This run uses the IHP SG13G2 PDK with a modified .lib file. The gates' delay, capacitance and power values were changed, so the results differ from those of the original IHP SG13G2. The other PDK files (.lef, .gds, wire RC) are unchanged.

**config.mk**
```make
export PLATFORM = ihp-sg13g2
export DESIGN_NAME = computer_core
export DESIGN_NICKNAME = d
export VERILOG_FILES = /design/src/rtl/computer_core.sv
export SDC_FILE = /design/constraint.sdc
export NUM_CORES = 1
export LEC_CHECK = 0
export ABC_CLOCK_PERIOD_IN_PS = 5050
export BUFFER_PORTS_ARGS = -buffer_cell sg13g2_buf_4
export CAP_MARGIN = 40
export CORE_MARGIN = 25
export CORE_UTILIZATION = 55
export DETAILED_ROUTE_END_ITERATION = 8
export LIB_FILES = /design/modified/sg13g2_stdcell_typ_1p20V_25C.lib
export PLACE_DENSITY = 0.81
export SETUP_SLACK_MARGIN = 0.15
export SYNTH_ARGS = -nofsm -noshare
export SYNTH_HDL_FRONTEND = slang
export SYNTH_SLANG_ARGS = --single-unit
```
**constraint.sdc**
```tcl
create_clock -name clk -period 5.05 [get_ports clk]
set_clock_uncertainty 0.1 [all_clocks]
set_input_delay 0.505 -clock clk [delete_from_list [all_inputs] [get_ports clk]]
set_output_delay 0.505 -clock clk [all_outputs]
set_load 0.005 [all_outputs]
```
**src/rtl/computer_core.sv**
```systemverilog
// rtl/computer_core.sv - multi-cycle byte-code core with fetch port; optional stack under COMPUTER_CORE_STACK_EN
module computer_core #(
  parameter int DATA_W      = 8,
  parameter int NREGS       = 4,
  parameter int STACK_DEPTH = 8
) (
  input  logic              clk,
  input  logic              reset,
  output logic              fetch_req,
  output logic [7:0]        fetch_addr,
  input  logic              fetch_valid,
  input  logic [7:0]        fetch_data,
  input  logic [3:0]        dbg_sel,
  output logic [DATA_W-1:0] dbg_data,
  output logic              equal,
  output logic              greater,
  output logic              lesser,
  output logic              halted,
  output logic              illegal
);

  localparam int RW = $clog2(NREGS);

  localparam logic [7:0] OP_NOP  = 8'h00;
  localparam logic [7:0] OP_LDI  = 8'h01;
  localparam logic [7:0] OP_MOV  = 8'h02;
  localparam logic [7:0] OP_ADD  = 8'h03;
  localparam logic [7:0] OP_SUB  = 8'h04;
  localparam logic [7:0] OP_CMP  = 8'h05;
  localparam logic [7:0] OP_JEQ  = 8'h08;
  localparam logic [7:0] OP_JNE  = 8'h09;
  localparam logic [7:0] OP_JMP  = 8'h0A;
  localparam logic [7:0] OP_HALT = 8'h0B;

  typedef enum logic [2:0] {S_FETCH0, S_FETCH1, S_FETCH2, S_EXEC, S_HALT} state_t;

  state_t            state_q, state_d;
  logic [7:0]        pc_q, pc_d;
  logic [7:0]        opcode_q, opcode_d;
  logic [7:0]        op1_q, op1_d;
  logic [7:0]        op2_q, op2_d;
  logic              eq_q, eq_d, gt_q, gt_d, lt_q, lt_d;
  logic              illegal_q, illegal_d;

  logic [DATA_W-1:0] regs_q [NREGS];
  logic              reg_we;
  logic [RW-1:0]     reg_wa;
  logic [DATA_W-1:0] reg_wd;

  logic [RW-1:0]     ra_idx, rb_idx;
  logic [DATA_W-1:0] ra_val, rb_val;

  // Register operands only look at the low index bits; the rest of the byte is don't-care.
  assign ra_idx = op1_q[RW-1:0];
  assign rb_idx = op2_q[RW-1:0];
  assign ra_val = regs_q[ra_idx];
  assign rb_val = regs_q[rb_idx];

  assign dbg_data   = regs_q[dbg_sel[RW-1:0]];
  assign fetch_addr = pc_q;
  assign fetch_req  = (state_q == S_FETCH0) || (state_q == S_FETCH1) || (state_q == S_FETCH2);
  assign halted     = (state_q == S_HALT);
  assign equal      = eq_q;
  assign greater    = gt_q;
  assign lesser     = lt_q;
  assign illegal    = illegal_q;

`ifdef COMPUTER_CORE_STACK_EN
  localparam logic [7:0] OP_PUSH = 8'h06;
  localparam logic [7:0] OP_POP  = 8'h07;
  localparam int         SW      = $clog2(STACK_DEPTH);
  localparam logic [SW:0] SP_ONE  = 1;
  localparam logic [SW:0] SP_FULL = STACK_DEPTH[SW:0];

  logic [DATA_W-1:0] stack_q [STACK_DEPTH];
  logic [SW:0]       sp_q, sp_d, sp_m1;
  logic              push_en, pop_en;
  logic              stack_full, stack_empty;

  assign stack_full  = (sp_q == SP_FULL);
  assign stack_empty = (sp_q == '0);
  assign sp_m1       = sp_q - SP_ONE;

  logic unused_bits;
  assign unused_bits = ^{dbg_sel};
`else
  logic unused_bits;
  assign unused_bits = ^{dbg_sel, STACK_DEPTH};
`endif

  // Next-state, decode and execute: fetch states capture one byte per valid cycle, EXEC commits.
  always_comb begin
    state_d   = state_q;
    pc_d      = pc_q;
    opcode_d  = opcode_q;
    op1_d     = op1_q;
    op2_d     = op2_q;
    eq_d      = eq_q;
    gt_d      = gt_q;
    lt_d      = lt_q;
    illegal_d = illegal_q;
    reg_we    = 1'b0;
    reg_wa    = ra_idx;
    reg_wd    = ra_val;
`ifdef COMPUTER_CORE_STACK_EN
    push_en   = 1'b0;
    pop_en    = 1'b0;
    sp_d      = sp_q;
`endif
    case (state_q)
      S_FETCH0: begin
        if (fetch_valid) begin
          opcode_d = fetch_data;
          pc_d     = pc_q + 8'd1;
          case (fetch_data)
            OP_NOP:  state_d = S_FETCH0;
            OP_HALT: state_d = S_HALT;
            OP_LDI, OP_MOV, OP_ADD, OP_SUB, OP_CMP,
            OP_JEQ, OP_JNE, OP_JMP: state_d = S_FETCH1;
`ifdef COMPUTER_CORE_STACK_EN
            OP_PUSH, OP_POP: state_d = S_FETCH1;
`endif
            default: begin
              state_d   = S_HALT;
              illegal_d = 1'b1;
            end
          endcase
        end
      end
      S_FETCH1: begin
        if (fetch_valid) begin
          op1_d   = fetch_data;
          pc_d    = pc_q + 8'd1;
          // Opcodes 01..05 carry a second operand; everything else executes now.
          state_d = (opcode_q <= OP_CMP) ? S_FETCH2 : S_EXEC;
        end
      end
      S_FETCH2: begin
        if (fetch_valid) begin
          op2_d   = fetch_data;
          pc_d    = pc_q + 8'd1;
          state_d = S_EXEC;
        end
      end
      S_EXEC: begin
        state_d = S_FETCH0;
        case (opcode_q)
          OP_LDI: begin reg_we = 1'b1; reg_wd = DATA_W'(op2_q); end
          OP_MOV: begin reg_we = 1'b1; reg_wd = rb_val; end
          OP_ADD: begin reg_we = 1'b1; reg_wd = ra_val + rb_val; end
          OP_SUB: begin reg_we = 1'b1; reg_wd = ra_val - rb_val; end
          OP_CMP: begin
            eq_d = (ra_val == rb_val);
            gt_d = (ra_val >  rb_val);
            lt_d = (ra_val <  rb_val);
          end
          OP_JEQ: if (eq_q)  pc_d = op1_q;
          OP_JNE: if (!eq_q) pc_d = op1_q;
          OP_JMP: pc_d = op1_q;
`ifdef COMPUTER_CORE_STACK_EN
          OP_PUSH: begin
            if (stack_full) begin
              illegal_d = 1'b1;
              state_d   = S_HALT;
            end else begin
              push_en = 1'b1;
              sp_d    = sp_q + SP_ONE;
            end
          end
          OP_POP: begin
            if (stack_empty) begin
              illegal_d = 1'b1;
              state_d   = S_HALT;
            end else begin
              pop_en = 1'b1;
              sp_d   = sp_m1;
              reg_we = 1'b1;
              reg_wd = stack_q[sp_m1[SW-1:0]];
            end
          end
`endif
          default: ;
        endcase
      end
      S_HALT:  state_d = S_HALT;
      default: state_d = S_HALT;
    endcase
  end

  // Control state register; reset wins over any in-flight fetch or execute.
  always_ff @(posedge clk) begin
    if (reset) begin
      state_q   <= S_FETCH0;
      pc_q      <= '0;
      opcode_q  <= '0;
      op1_q     <= '0;
      op2_q     <= '0;
      eq_q      <= 1'b0;
      gt_q      <= 1'b0;
      lt_q      <= 1'b0;
      illegal_q <= 1'b0;
    end else begin
      state_q   <= state_d;
      pc_q      <= pc_d;
      opcode_q  <= opcode_d;
      op1_q     <= op1_d;
      op2_q     <= op2_d;
      eq_q      <= eq_d;
      gt_q      <= gt_d;
      lt_q      <= lt_d;
      illegal_q <= illegal_d;
    end
  end

  // General register file: single write port driven from EXEC.
  always_ff @(posedge clk) begin
    if (reset) begin
      for (int i = 0; i < NREGS; i++) regs_q[i] <= '0;
    end else if (reg_we) begin
      regs_q[reg_wa] <= reg_wd;
    end
  end

`ifdef COMPUTER_CORE_STACK_EN
  // Stack pointer counts live entries; reset empties the stack.
  always_ff @(posedge clk) begin
    if (reset) sp_q <= '0;
    else       sp_q <= sp_d;
  end

  // Stack storage needs no reset since only entries below sp_q are ever read.
  always_ff @(posedge clk) begin
    if (!reset && push_en) stack_q[sp_q[SW-1:0]] <= ra_val;
  end

  logic unused_pop;
  assign unused_pop = pop_en;
`endif

endmodule

```
**ihp-sg13g2_excerpts/config.mk**
```make
# Excerpt of ihp-sg13g2/config.mk
# A value set with ?= is a default, which the design's own settings replace.
export DONT_USE_CELLS += \
sg13g2_lgcp_1 \
sg13g2_sighold \
sg13g2_slgcp_1 \
sg13g2_dfrbp_2
export IO_PLACER_V ?= Metal2
export IO_PLACER_H ?= Metal3
export CORE_MARGIN ?= 17.5
export PLACE_DENSITY ?= 0.65
export MIN_ROUTING_LAYER    ?= Metal2
export MAX_ROUTING_LAYER    ?= Metal5
```
**ihp-sg13g2_excerpts/tech.lef**
```lef
# Excerpt of ihp-sg13g2/lef/sg13g2_tech.lef
LAYER Metal2
  TYPE ROUTING ;
  DIRECTION VERTICAL ;
  PITCH 0.48 ;
  WIDTH 0.20 ;
END Metal2
LAYER Metal3
  TYPE ROUTING ;
  DIRECTION HORIZONTAL ;
  PITCH 0.42 ;
  WIDTH 0.20 ;
END Metal3
LAYER Metal4
  TYPE ROUTING ;
  DIRECTION VERTICAL ;
  PITCH 0.48 ;
  WIDTH 0.20 ;
END Metal4
LAYER Metal5
  TYPE ROUTING ;
  DIRECTION HORIZONTAL ;
  PITCH 0.42 ;
  WIDTH 0.20 ;
END Metal5
# Excerpt of ihp-sg13g2/lef/sg13g2_stdcell.lef
SITE CoreSite
  CLASS CORE ;
  SIZE 0.48 BY 3.78 ;
END CoreSite
```
**ihp-sg13g2_excerpts/setRC.tcl**
```tcl
# Excerpt of ihp-sg13g2/setRC.tcl
# kohm/um and pF/um, for estimates until the routed wires are extracted.
set_layer_rc -layer Metal2 -resistance 2.53519E-03 -capacitance 1.69121E-04
set_layer_rc -layer Metal3 -resistance 1.54329E-03 -capacitance 1.82832E-04
set_layer_rc -layer Metal4 -resistance 6.31424E-04 -capacitance 1.66454E-04
set_layer_rc -layer Metal5 -resistance 6.84051E-04 -capacitance 8.57431E-05
set_wire_rc -signal -resistance 2.07259E-03 -capacitance 1.73072E-04
set_wire_rc -clock -resistance 2.48603E-03 -capacitance 1.44812E-04
```
**ihp-sg13g2_excerpts/modified/cells.lib**
```liberty
/* modified .lib (not the original values) */
/* Excerpt of the modified library that the flow read. Cells: for some kinds of gate, the type with
   the most total area after synthesis. Some cells of the worst setup path after synthesis are
   included. Delay tables are given for some arcs of that path, cut to the rows and columns near its
   slews and loads. Of an arc's conditions, only those that set its delay on the path are kept.
   Further tables are examples, with their first few index points only. Everything else is left out.
   */
/* /design/modified/sg13g2_stdcell_typ_1p20V_25C.lib (modified) */
library (sg13g2_stdcell_typ_1p20V_25C) {
  delay_model : table_lookup;
  capacitive_load_unit (1,pf);
  leakage_power_unit : "1pW";
  time_unit : "1ns";
  voltage_unit : "1V";
  input_threshold_pct_fall : 50;
  input_threshold_pct_rise : 50;
  nom_voltage : 1.2;
  output_threshold_pct_fall : 50;
  output_threshold_pct_rise : 50;
  slew_lower_threshold_pct_fall : 20;
  slew_lower_threshold_pct_rise : 20;
  slew_upper_threshold_pct_fall : 80;
  slew_upper_threshold_pct_rise : 80;
  power_lut_template (POWER_7x7ds1) {
    variable_1 : input_transition_time;
    variable_2 : total_output_net_capacitance;
  }
  lu_table_template (TIMING_DELAY_7x7ds1) {
    variable_1 : input_net_transition;
    variable_2 : total_output_net_capacitance;
  }
  power_lut_template (passive_POWER_7x1ds1) {
    variable_1 : input_transition_time;
  }
  cell (sg13g2_a21o_1) {
    area : 12.7008;
    pin (X) {
      direction : "output";
      function : "((A1*A2)+B1)";
      max_capacitance : 0.3;
      timing () {
        related_pin : "A2";
        timing_sense : positive_unate;
        timing_type : combinational;
        when : "!B1";
        cell_rise (TIMING_DELAY_7x7ds1) {
          index_1 ("0.0186, 0.0966, 0.174, 0.3294");
          index_2 ("0.001, 0.0234");
          values ( \
            "0.0821502, 0.15062", \
            "0.114374, 0.183254", \
            "0.137906, 0.207849", \
            "0.173407, 0.245261" \
          );
        }
      }
    }
    pin (A1) {
      direction : "input";
      capacitance : 0.00342415;
    }
    pin (A2) {
      direction : "input";
      capacitance : 0.00353725;
    }
    pin (B1) {
      direction : "input";
      capacitance : 0.00331585;
    }
  }
  cell (sg13g2_a21oi_1) {
    area : 9.072;
    cell_leakage_power : 85.8578;
    pin (Y) {
      direction : "output";
      function : "!((A1*A2)+B1)";
      max_capacitance : 0.3;
    }
    pin (A1) {
      direction : "input";
      capacitance : 0.00379754;
    }
    pin (A2) {
      direction : "input";
      capacitance : 0.00384236;
    }
    pin (B1) {
      direction : "input";
      capacitance : 0.00362665;
    }
  }
  cell (sg13g2_and2_1) {
    area : 9.072;
    cell_leakage_power : 64.6767;
    pin (X) {
      direction : "output";
      function : "(A*B)";
      max_capacitance : 0.3;
    }
    pin (A) {
      direction : "input";
      capacitance : 0.00322905;
    }
    pin (B) {
      direction : "input";
      capacitance : 0.00322087;
    }
  }
  cell (sg13g2_and4_2) {
    area : 16.3296;
    pin (X) {
      direction : "output";
      function : "(A*B*C*D)";
      max_capacitance : 0.6;
      timing () {
        related_pin : "D";
        timing_sense : positive_unate;
        timing_type : combinational;
        cell_rise (TIMING_DELAY_7x7ds1) {
          index_1 ("0.0186, 0.0966");
          index_2 ("0.001, 0.0468");
          values ( \
            "0.292303, 0.464477", \
            "0.342084, 0.514908" \
          );
        }
      }
    }
    pin (A) {
      direction : "input";
      capacitance : 0.00301456;
    }
    pin (B) {
      direction : "input";
      capacitance : 0.00316558;
    }
    pin (C) {
      direction : "input";
      capacitance : 0.0031628;
    }
    pin (D) {
      direction : "input";
      capacitance : 0.00317132;
    }
  }
  cell (sg13g2_buf_2) {
    area : 9.072;
    pin (X) {
      direction : "output";
      function : "A";
      max_capacitance : 0.6;
      timing () {
        related_pin : "A";
        timing_sense : positive_unate;
        timing_type : combinational;
        cell_rise (TIMING_DELAY_7x7ds1) {
          index_1 ("0.0186, 0.0966");
          index_2 ("0.001, 0.0468");
          values ( \
            "0.0560683, 0.126202", \
            "0.0935084, 0.164723" \
          );
        }
      }
    }
    pin (A) {
      direction : "input";
      capacitance : 0.00275022;
    }
  }
  cell (sg13g2_buf_8) {
    area : 23.5872;
    cell_leakage_power : 408.687;
    pin (X) {
      direction : "output";
      function : "A";
      max_capacitance : 2.4;
    }
    pin (A) {
      direction : "input";
      capacitance : 0.00899407;
    }
  }
  cell (sg13g2_dfrbpq_1) {
    area : 48.9888;
    cell_leakage_power : 250.153;
    pin (Q) {
      direction : "output";
      function : "IQ";
      max_capacitance : 0.3;
      timing () {
        related_pin : "CLK";
        timing_sense : non_unate;
        timing_type : rising_edge;
        cell_rise (TIMING_DELAY_7x7ds1) {
          index_1 ("0.0186, 0.0966");
          index_2 ("0.001, 0.0234");
          values ( \
            "0.287614, 0.407663", \
            "0.356745, 0.477852" \
          );
        }
      }
    }
    pin (CLK) {
      direction : "input";
      capacitance : 0.00324053;
      internal_power () {
        rise_power (passive_POWER_7x1ds1) {
          index_1 ("0.0186, 0.0966, 0.174");
          values ( \
            "0.00950025, 0.00916803, 0.00919073" \
          );
        }
      }
    }
    pin (D) {
      direction : "input";
      capacitance : 0.00166096;
    }
    pin (RESET_B) {
      direction : "input";
      capacitance : 0.00595139;
    }
    ff (IQ,IQN) {
      clear : "RESET_B'";
      clocked_on : "CLK";
      next_state : "D";
    }
  }
  cell (sg13g2_inv_1) {
    area : 5.4432;
    cell_leakage_power : 27.0914;
    pin (Y) {
      direction : "output";
      function : "!(A)";
      max_capacitance : 0.3;
      timing () {
        related_pin : "A";
        timing_sense : negative_unate;
        timing_type : combinational;
        cell_rise (TIMING_DELAY_7x7ds1) {
          index_1 ("0.0186, 0.0966");
          index_2 ("0.001, 0.0234, 0.039");
          values ( \
            "0.0329035, 0.135835, 0.205019", \
            "0.0637334, 0.203806, 0.275747" \
          );
        }
      }
    }
    pin (A) {
      direction : "input";
      capacitance : 0.00430117;
    }
  }
  cell (sg13g2_mux4_1) {
    area : 38.1024;
    cell_leakage_power : 241.787;
    pin (X) {
      direction : "output";
      function : "(A0*(!S0*!S1))+(A1*(S0*!S1))+(A2*(!S0*S1))+(A3*(S0*S1))";
      max_capacitance : 0.3;
      timing () {
        related_pin : "S0";
        timing_sense : negative_unate;
        timing_type : combinational;
        when : "(A2 * !A3 * S1)";
        cell_fall (TIMING_DELAY_7x7ds1) {
          index_1 ("0.0186, 0.0966, 0.174");
          index_2 ("0.0234, 0.039");
          values ( \
            "0.364028, 0.417127", \
            "0.416105, 0.469346", \
            "0.449328, 0.501991" \
          );
        }
      }
      internal_power () {
        related_pin : "S1";
        rise_power (POWER_7x7ds1) {
          index_1 ("0.0186, 0.0966, 0.174");
          index_2 ("0.001, 0.0234, 0.039");
          values ( \
            "0.00609791, 0.00634325, 0.00638072", \
            "0.00633849, 0.00663566, 0.00665518", \
            "0.00656149, 0.00678625, 0.00684529" \
          );
        }
      }
    }
    pin (A0) {
      direction : "input";
      capacitance : 0.00342235;
    }
    pin (A1) {
      direction : "input";
      capacitance : 0.00339448;
    }
    pin (A2) {
      direction : "input";
      capacitance : 0.00342069;
    }
    pin (A3) {
      direction : "input";
      capacitance : 0.00349666;
    }
    pin (S0) {
      direction : "input";
      capacitance : 0.010146;
    }
    pin (S1) {
      direction : "input";
      capacitance : 0.0061722;
    }
  }
  cell (sg13g2_nand2_1) {
    area : 7.2576;
    cell_leakage_power : 37.373;
    pin (Y) {
      direction : "output";
      function : "!(A*B)";
      max_capacitance : 0.3;
    }
    pin (A) {
      direction : "input";
      capacitance : 0.00354969;
    }
    pin (B) {
      direction : "input";
      capacitance : 0.00366309;
    }
  }
  cell (sg13g2_nand3_1) {
    area : 9.072;
    pin (Y) {
      direction : "output";
      function : "!(A*B*C)";
      max_capacitance : 0.3;
      timing () {
        related_pin : "C";
        timing_sense : negative_unate;
        timing_type : combinational;
        cell_rise (TIMING_DELAY_7x7ds1) {
          index_1 ("0.0966, 0.174");
          index_2 ("0.001, 0.0234");
          values ( \
            "0.0790446, 0.178678", \
            "0.101478, 0.224253" \
          );
        }
      }
    }
    pin (A) {
      direction : "input";
      capacitance : 0.00354212;
    }
    pin (B) {
      direction : "input";
      capacitance : 0.00370167;
    }
    pin (C) {
      direction : "input";
      capacitance : 0.00366438;
    }
  }
  cell (sg13g2_nor2_1) {
    area : 7.2576;
    cell_leakage_power : 33.9986;
    pin (Y) {
      direction : "output";
      function : "!(A+B)";
      max_capacitance : 0.3;
      timing () {
        related_pin : "A";
        timing_sense : negative_unate;
        timing_type : combinational;
        cell_rise (TIMING_DELAY_7x7ds1) {
          index_1 ("0.0186, 0.0966, 0.174");
          index_2 ("0.001, 0.0234, 0.039");
          values ( \
            "0.050757, 0.20923, 0.317862", \
            "0.0793888, 0.246888, 0.355886", \
            "0.0949463, 0.279747, 0.390135" \
          );
        }
      }
    }
    pin (A) {
      direction : "input";
      capacitance : 0.003588;
    }
    pin (B) {
      direction : "input";
      capacitance : 0.00344449;
    }
  }
  cell (sg13g2_o21ai_1) {
    area : 9.072;
    cell_leakage_power : 51.9224;
    pin (Y) {
      direction : "output";
      function : "!((A1+A2)*B1)";
      max_capacitance : 0.3;
      timing () {
        related_pin : "A2";
        timing_sense : negative_unate;
        timing_type : combinational;
        cell_rise (TIMING_DELAY_7x7ds1) {
          index_1 ("0.0186, 0.0966");
          index_2 ("0.001, 0.0234, 0.039");
          values ( \
            "0.0707654, 0.2618, 0.391721", \
            "0.106356, 0.30491, 0.435256" \
          );
        }
      }
      internal_power () {
        related_pin : "B1";
        rise_power (POWER_7x7ds1) {
          index_1 ("0.0186, 0.0966");
          index_2 ("0.001, 0.0234, 0.039");
          values ( \
            "0.00182971, 0.00238457, 0.00237633", \
            "0.00166401, 0.00212956, 0.00217166" \
          );
        }
      }
    }
    pin (A1) {
      direction : "input";
      capacitance : 0.00418072;
    }
    pin (A2) {
      direction : "input";
      capacitance : 0.00414234;
    }
    pin (B1) {
      direction : "input";
      capacitance : 0.00397994;
    }
  }
  cell (sg13g2_or2_1) {
    area : 9.072;
    cell_leakage_power : 40.2132;
    pin (X) {
      direction : "output";
      function : "(A+B)";
      max_capacitance : 0.3;
      timing () {
        related_pin : "A";
        timing_sense : positive_unate;
        timing_type : combinational;
        cell_fall (TIMING_DELAY_7x7ds1) {
          index_1 ("0.0186, 0.0966");
          index_2 ("0.001, 0.0234, 0.039");
          values ( \
            "0.123329, 0.20931, 0.257227", \
            "0.162377, 0.249452, 0.297412" \
          );
        }
      }
    }
    pin (A) {
      direction : "input";
      capacitance : 0.00357969;
    }
    pin (B) {
      direction : "input";
      capacitance : 0.00333082;
    }
  }
  cell (sg13g2_tiehi) {
    area : 7.2576;
    cell_leakage_power : 38.9043;
    pin (L_HI) {
      direction : "output";
      function : "1";
    }
  }
  cell (sg13g2_xnor2_1) {
    area : 14.5152;
    cell_leakage_power : 87.6452;
    pin (Y) {
      direction : "output";
      function : "!(A^B)";
      max_capacitance : 0.3;
      timing () {
        related_pin : "A";
        timing_sense : non_unate;
        timing_type : combinational;
        cell_rise (TIMING_DELAY_7x7ds1) {
          index_1 ("0.0186, 0.0966");
          index_2 ("0.001, 0.0234, 0.039");
          values ( \
            "0.084314, 0.288943, 0.428338", \
            "0.127004, 0.338804, 0.478762" \
          );
        }
      }
    }
    pin (A) {
      direction : "input";
      capacitance : 0.00792672;
    }
    pin (B) {
      direction : "input";
      capacitance : 0.00717452;
    }
  }
}
```
# results with the modified .lib
* Cells and area after synthesis, for the excerpt's cell types
** Instances and area
- dfrbpq_1 :: number 75, area 3674.2 µm²
- mux4_1 :: number 24, area 914.5 µm²
- o21ai_1 :: number 51, area 462.7 µm²
- nand2_1 :: number 60, area 435.5 µm²
- a21oi_1 :: number 39, area 353.8 µm²
- buf_8 :: number 13, area 306.6 µm²
- nor2_1 :: number 38, area 275.8 µm²
- nand3_1 :: number 20, area 181.4 µm²
- inv_1 :: number 22, area 119.8 µm²
- and2_1 :: number 12, area 108.9 µm²
- a21o_1 :: number 6, area 76.2 µm²
- xnor2_1 :: number 4, area 58.1 µm²
- or2_1 :: number 4, area 36.3 µm²
- buf_2 :: number 2, area 18.1 µm²
- and4_2 :: number 1, area 16.3 µm²
- tiehi :: number 1, area 7.3 µm²
- other types (24) :: number 197, area 2307.3 µm²
- total :: number 569, area 9352.7 µm²

* Worst setup path after synthesis, arc by arc
No wires, ideal clock.
** Launch
- Path kind :: register to register
- Launch clock arrival :: 0.0000 ns
** Arc by arc
- dfrbpq_1 :: pins CLK->Q, edges rise->rise, input slew 0.0000 ns, load capacitance 0.0182 pF, cell delay 0.3631 ns
- buf_16 :: pins A->X, edges rise->rise, input slew 0.1530 ns, load capacitance 0.0967 pF, cell delay 0.1311 ns
- mux4_1 :: pins S0->X, edges rise->fall, input slew 0.0432 ns, load capacitance 0.0305 pF, cell delay 0.4046 ns
- nand3_1 :: pins C->Y, edges fall->rise, input slew 0.1591 ns, load capacitance 0.0071 pF, cell delay 0.1294 ns
- and3_1 :: pins C->X, edges rise->rise, input slew 0.0953 ns, load capacitance 0.0028 pF, cell delay 0.2395 ns
- buf_2 :: pins A->X, edges rise->rise, input slew 0.0568 ns, load capacitance 0.0196 pF, cell delay 0.1031 ns
- a221oi_1 :: pins A2->Y, edges rise->fall, input slew 0.0523 ns, load capacitance 0.0036 pF, cell delay 0.0789 ns
- or2_1 :: pins A->X, edges fall->fall, input slew 0.0756 ns, load capacitance 0.0113 pF, cell delay 0.1918 ns
- o21ai_1 :: pins A2->Y, edges fall->rise, input slew 0.0696 ns, load capacitance 0.0074 pF, cell delay 0.1503 ns
- a21o_1 :: pins A2->X, edges rise->rise, input slew 0.1386 ns, load capacitance 0.0032 pF, cell delay 0.1341 ns
- and4_2 :: pins D->X, edges rise->rise, input slew 0.0304 ns, load capacitance 0.0175 pF, cell delay 0.3618 ns
- o21ai_1 :: pins A2->Y, edges rise->fall, input slew 0.1228 ns, load capacitance 0.0017 pF, cell delay 0.0850 ns
** At the end point
- Arrival :: 2.3726 ns
- Required time :: 4.7084 ns
- Setup slack :: 2.3358 ns

# results with the modified .lib
==> flow_metrics.py <==
metrics = {
    "sta": {
        "relSlewSlack_pct": 77.05,
        "finalSetupViolCount": 0,
        "fin_crit_ns": 3.620,
        "slew_viol_final": 0,
        "fin_setup_tns_ns": 0,
        "hold_viol": 0,
        "rsz0062_at_grt": "no",
        "worst_pin_slew_ns": 0.5754,
        "layout_setup_ws_ns": 1.430,
        "min_period_over_period_pct": 71.69,
        "fmax_ghz": 0.2762,
        "holdWs_ns": 0.3208,
        "drv_fanout": 1,
    },
    "drt": {
        "vias": 4460,
        "dr.first_iter.drc_count": 296,
        "routed_wirelength_mm": 17.35,
        "via_per_inst": 6.568,
        "routedWlPerCell_um": 25.55,
        "ant_nets": 0,
        "drc_errors": 0,
        "drtPass1Iterations": 5,
    },
    "critical_path": {
        "critical_path_class": "reg2reg",
        "startpoint_type": "flop",
        "crit_chain": "buf_1 -> mux4_1 -> buf_1 -> and2_1 -> a221oi_1 -> a21o_1 -> o21ai_1 -> a21oi_1 -> or3_2 -> a221oi_1 -> o21ai_1",
        "critical-path-max-stage-delay_ns": 0.44,
        "rrSetupSlack_ns": 1.43,
        "cp_num_buf_inv": 2,
        "slowest_stage": "mux4_1",
        "critPathMaxFanout": 8,
        "required_ns": 5.03,
        "end_kind": "flop",
        "crit_family": "compound AO/OA/AOI/OAI gates",
        "cp.arrival_ns": 3.60,
    },
    "floorplanning": {
        "tap_cells": 0,
        "fp.dieW_um": 180.4,
        "io_pins": 37,
        "start_util_pct": 56.15,
        "core_mm2": 0.01666,
        "die_area_mm2": 0.03255,
        "rows": 34,
        "die_h_um": 180.4,
    },
    "logic_synthesis": {
        "ys_seq_elements": 75,
        "synth_top_area_share_pct": 39.28,
        "synth_top_cell_by_area": "dfrbpq_1",
        "syn-cell-area_mm2": 0.009353,
        "seq_area_frac_synth_pct": 39.28,
        "yosys_warnings": 1,
        "synth_area_leaders": "dfrbpq_1, mux4_1, o21ai_1",
        "syn_area_per_cell_um2": 16.44,
        "ys_types": 40,
        "netlist_instances": 569,
    },
    "final_layout": {
        "drive_gt1_share_pct": 9.720,
        "postLayoutCoreUtil_pct": 62.39,
        "fin_area_mm2": 0.01039,
        "nets": 691,
        "layout_common_cells": "dfrbpq_1, tiehi, nand2_1",
        "n_antenna_cell": 0,
        "area_delta_synth_final_pct": 11.10,
    },
    "global_route": {
        "antenna_found_initial": 0,
        "overflow": 0,
        "grt_pass1_vias": 4369,
        "grt_usage_pct": 7.143,
        "grt_pass1_wl_mm": 27.73,
        "grt_max_degree": 17,
    },
    "clock_tree": {
        "cts_hold_buf": 0,
        "ctsResizeCount": 0,
        "htree_levels": 4,
        "cts-root-buf": "buf_4",
        "clock_sinks": 75,
        "cts_buffers": 17,
        "clk_pin_slew_ns": 0.04,
        "postCtsSetupRepairBufs": 0,
        "cts_buffer_depth": 2,
        "tritoncts": "built",
        "clk_latency_ns": 0.34,
    },
    "flow_run": {
        "drv_cap": 0,
    },
    "power_and_ir_drop": {
        "pwr_density_cell_mw_per_mm2": 123.3,
        "leakage_nw": 284.4,
        "ir_worst_vdd_v": 0.001170,
    },
    "placement": {
        "place_hpwl_mm": 13.45,
        "routabilityCongestion": 0.4704,
        "numPortBuffers": 34,
        "placed_area_mm2": 0.009927,
        "dp_slack_ns": 1.506,
    },
    "run_status": {
        "outcome": "finished with violations",
        "violations": "max-fanout violations",
    },
    "min_path": {
        "hold_path.class": "in2reg",
    },
}
[path summary, 6_finish.rpt]
path / start / to / depth (start not counted)
max: flop / regs_q[0][4] / 11
min: fetch_data[7] / opcode_q[7] / 3
min reg2reg: illegal / illegal / 2
max reg2reg: flop / regs_q[0][4] / 11
[routing by layer]
metal	global-route usage (%)	up-vias	wire length (µm)
Metal5	0	-	0
Metal4	0.2162	0	848
Metal3	10.44	150	7273
Metal2	18.90	2049	9224
Metal1	-	2261	-
[synth_stat cells (all sizes together)]
library cell	count
nor4	8
and2	12
mux4	24
nor2	38
or2	5
a22oi	15
nand2	61
nor2b	28
tiehi	1
and3	6
a221oi	18
nand4	6
xor2	3
dfrbpq	75
nand2b	13
or3	2
mux2	16
o21ai	51
and4	1
xnor2	4
nand3	20
a21o	6
a21oi	40
inv	24
nor3	11
buf	50
nand3b	29
or4	2
[final cells by class]
cell class	instances	area, µm²
flip-flops and latches	75	3674
tie cells	75	544.3
inverters	24	134.3
fillers	821	6265
repair buffers	64	711.2
multi-input cells	419	4863
clock buffers	22	464.5
[state kept, by name, summed over array words and instances, names as in the netlist, 3 cells and up, named ones only]
| name | count |
|---|---|
| fetch_addr | 8 |
| op1_q | 8 |
| op2_q | 8 |
| opcode_q | 8 |
| regs_q | 32 |
| state_q | 3 |
[worst reg2reg max path: cells and delay by family (launching register included)]
kind,cells,stage delay [ns]
AO/OA/AOI/OAI,6,1.42
buffers and inverters,2,0.60
flip-flops,1,0.32
multiplexers,1,0.44
AND/OR/NAND/NOR,2,0.49
[cell families (layout without fill, tap and decap cells)]
| family | after synthesis | count (layout) | synth area share [%] |
|---|---|---|---|
| simple gates | 242 | 242 | 23.78 |
| compound gates | 130 | 130 | 14.23 |
| flops | 75 | 75 | 39.28 |
| buf+inv | 74 | 110 | 8.652 |
| mux | 40 | 40 | 12.88 |
| xor+xnor | 7 | 7 | 1.086 |
| other cells | 1 | 75 | 0.07760 |
[metrics by stage]
stage	power, W	cells
2_1_floorplan	0.0007603	643
3_3_place_gp	0.0007767	657
3_5_place_dp	0.0007786	657
4_1_cts	0.001284	679
5_1_grt	0.001321	679
6_report	0.001282	679
[power breakdown]
group	internal [W]	switching [W]
logic	0.0000277	0.0000430
clock network	0.000329	0.000179
registers	0.000697	0.00000516
total	0.00105	0.000228
(Power assumes the default switching activity.)
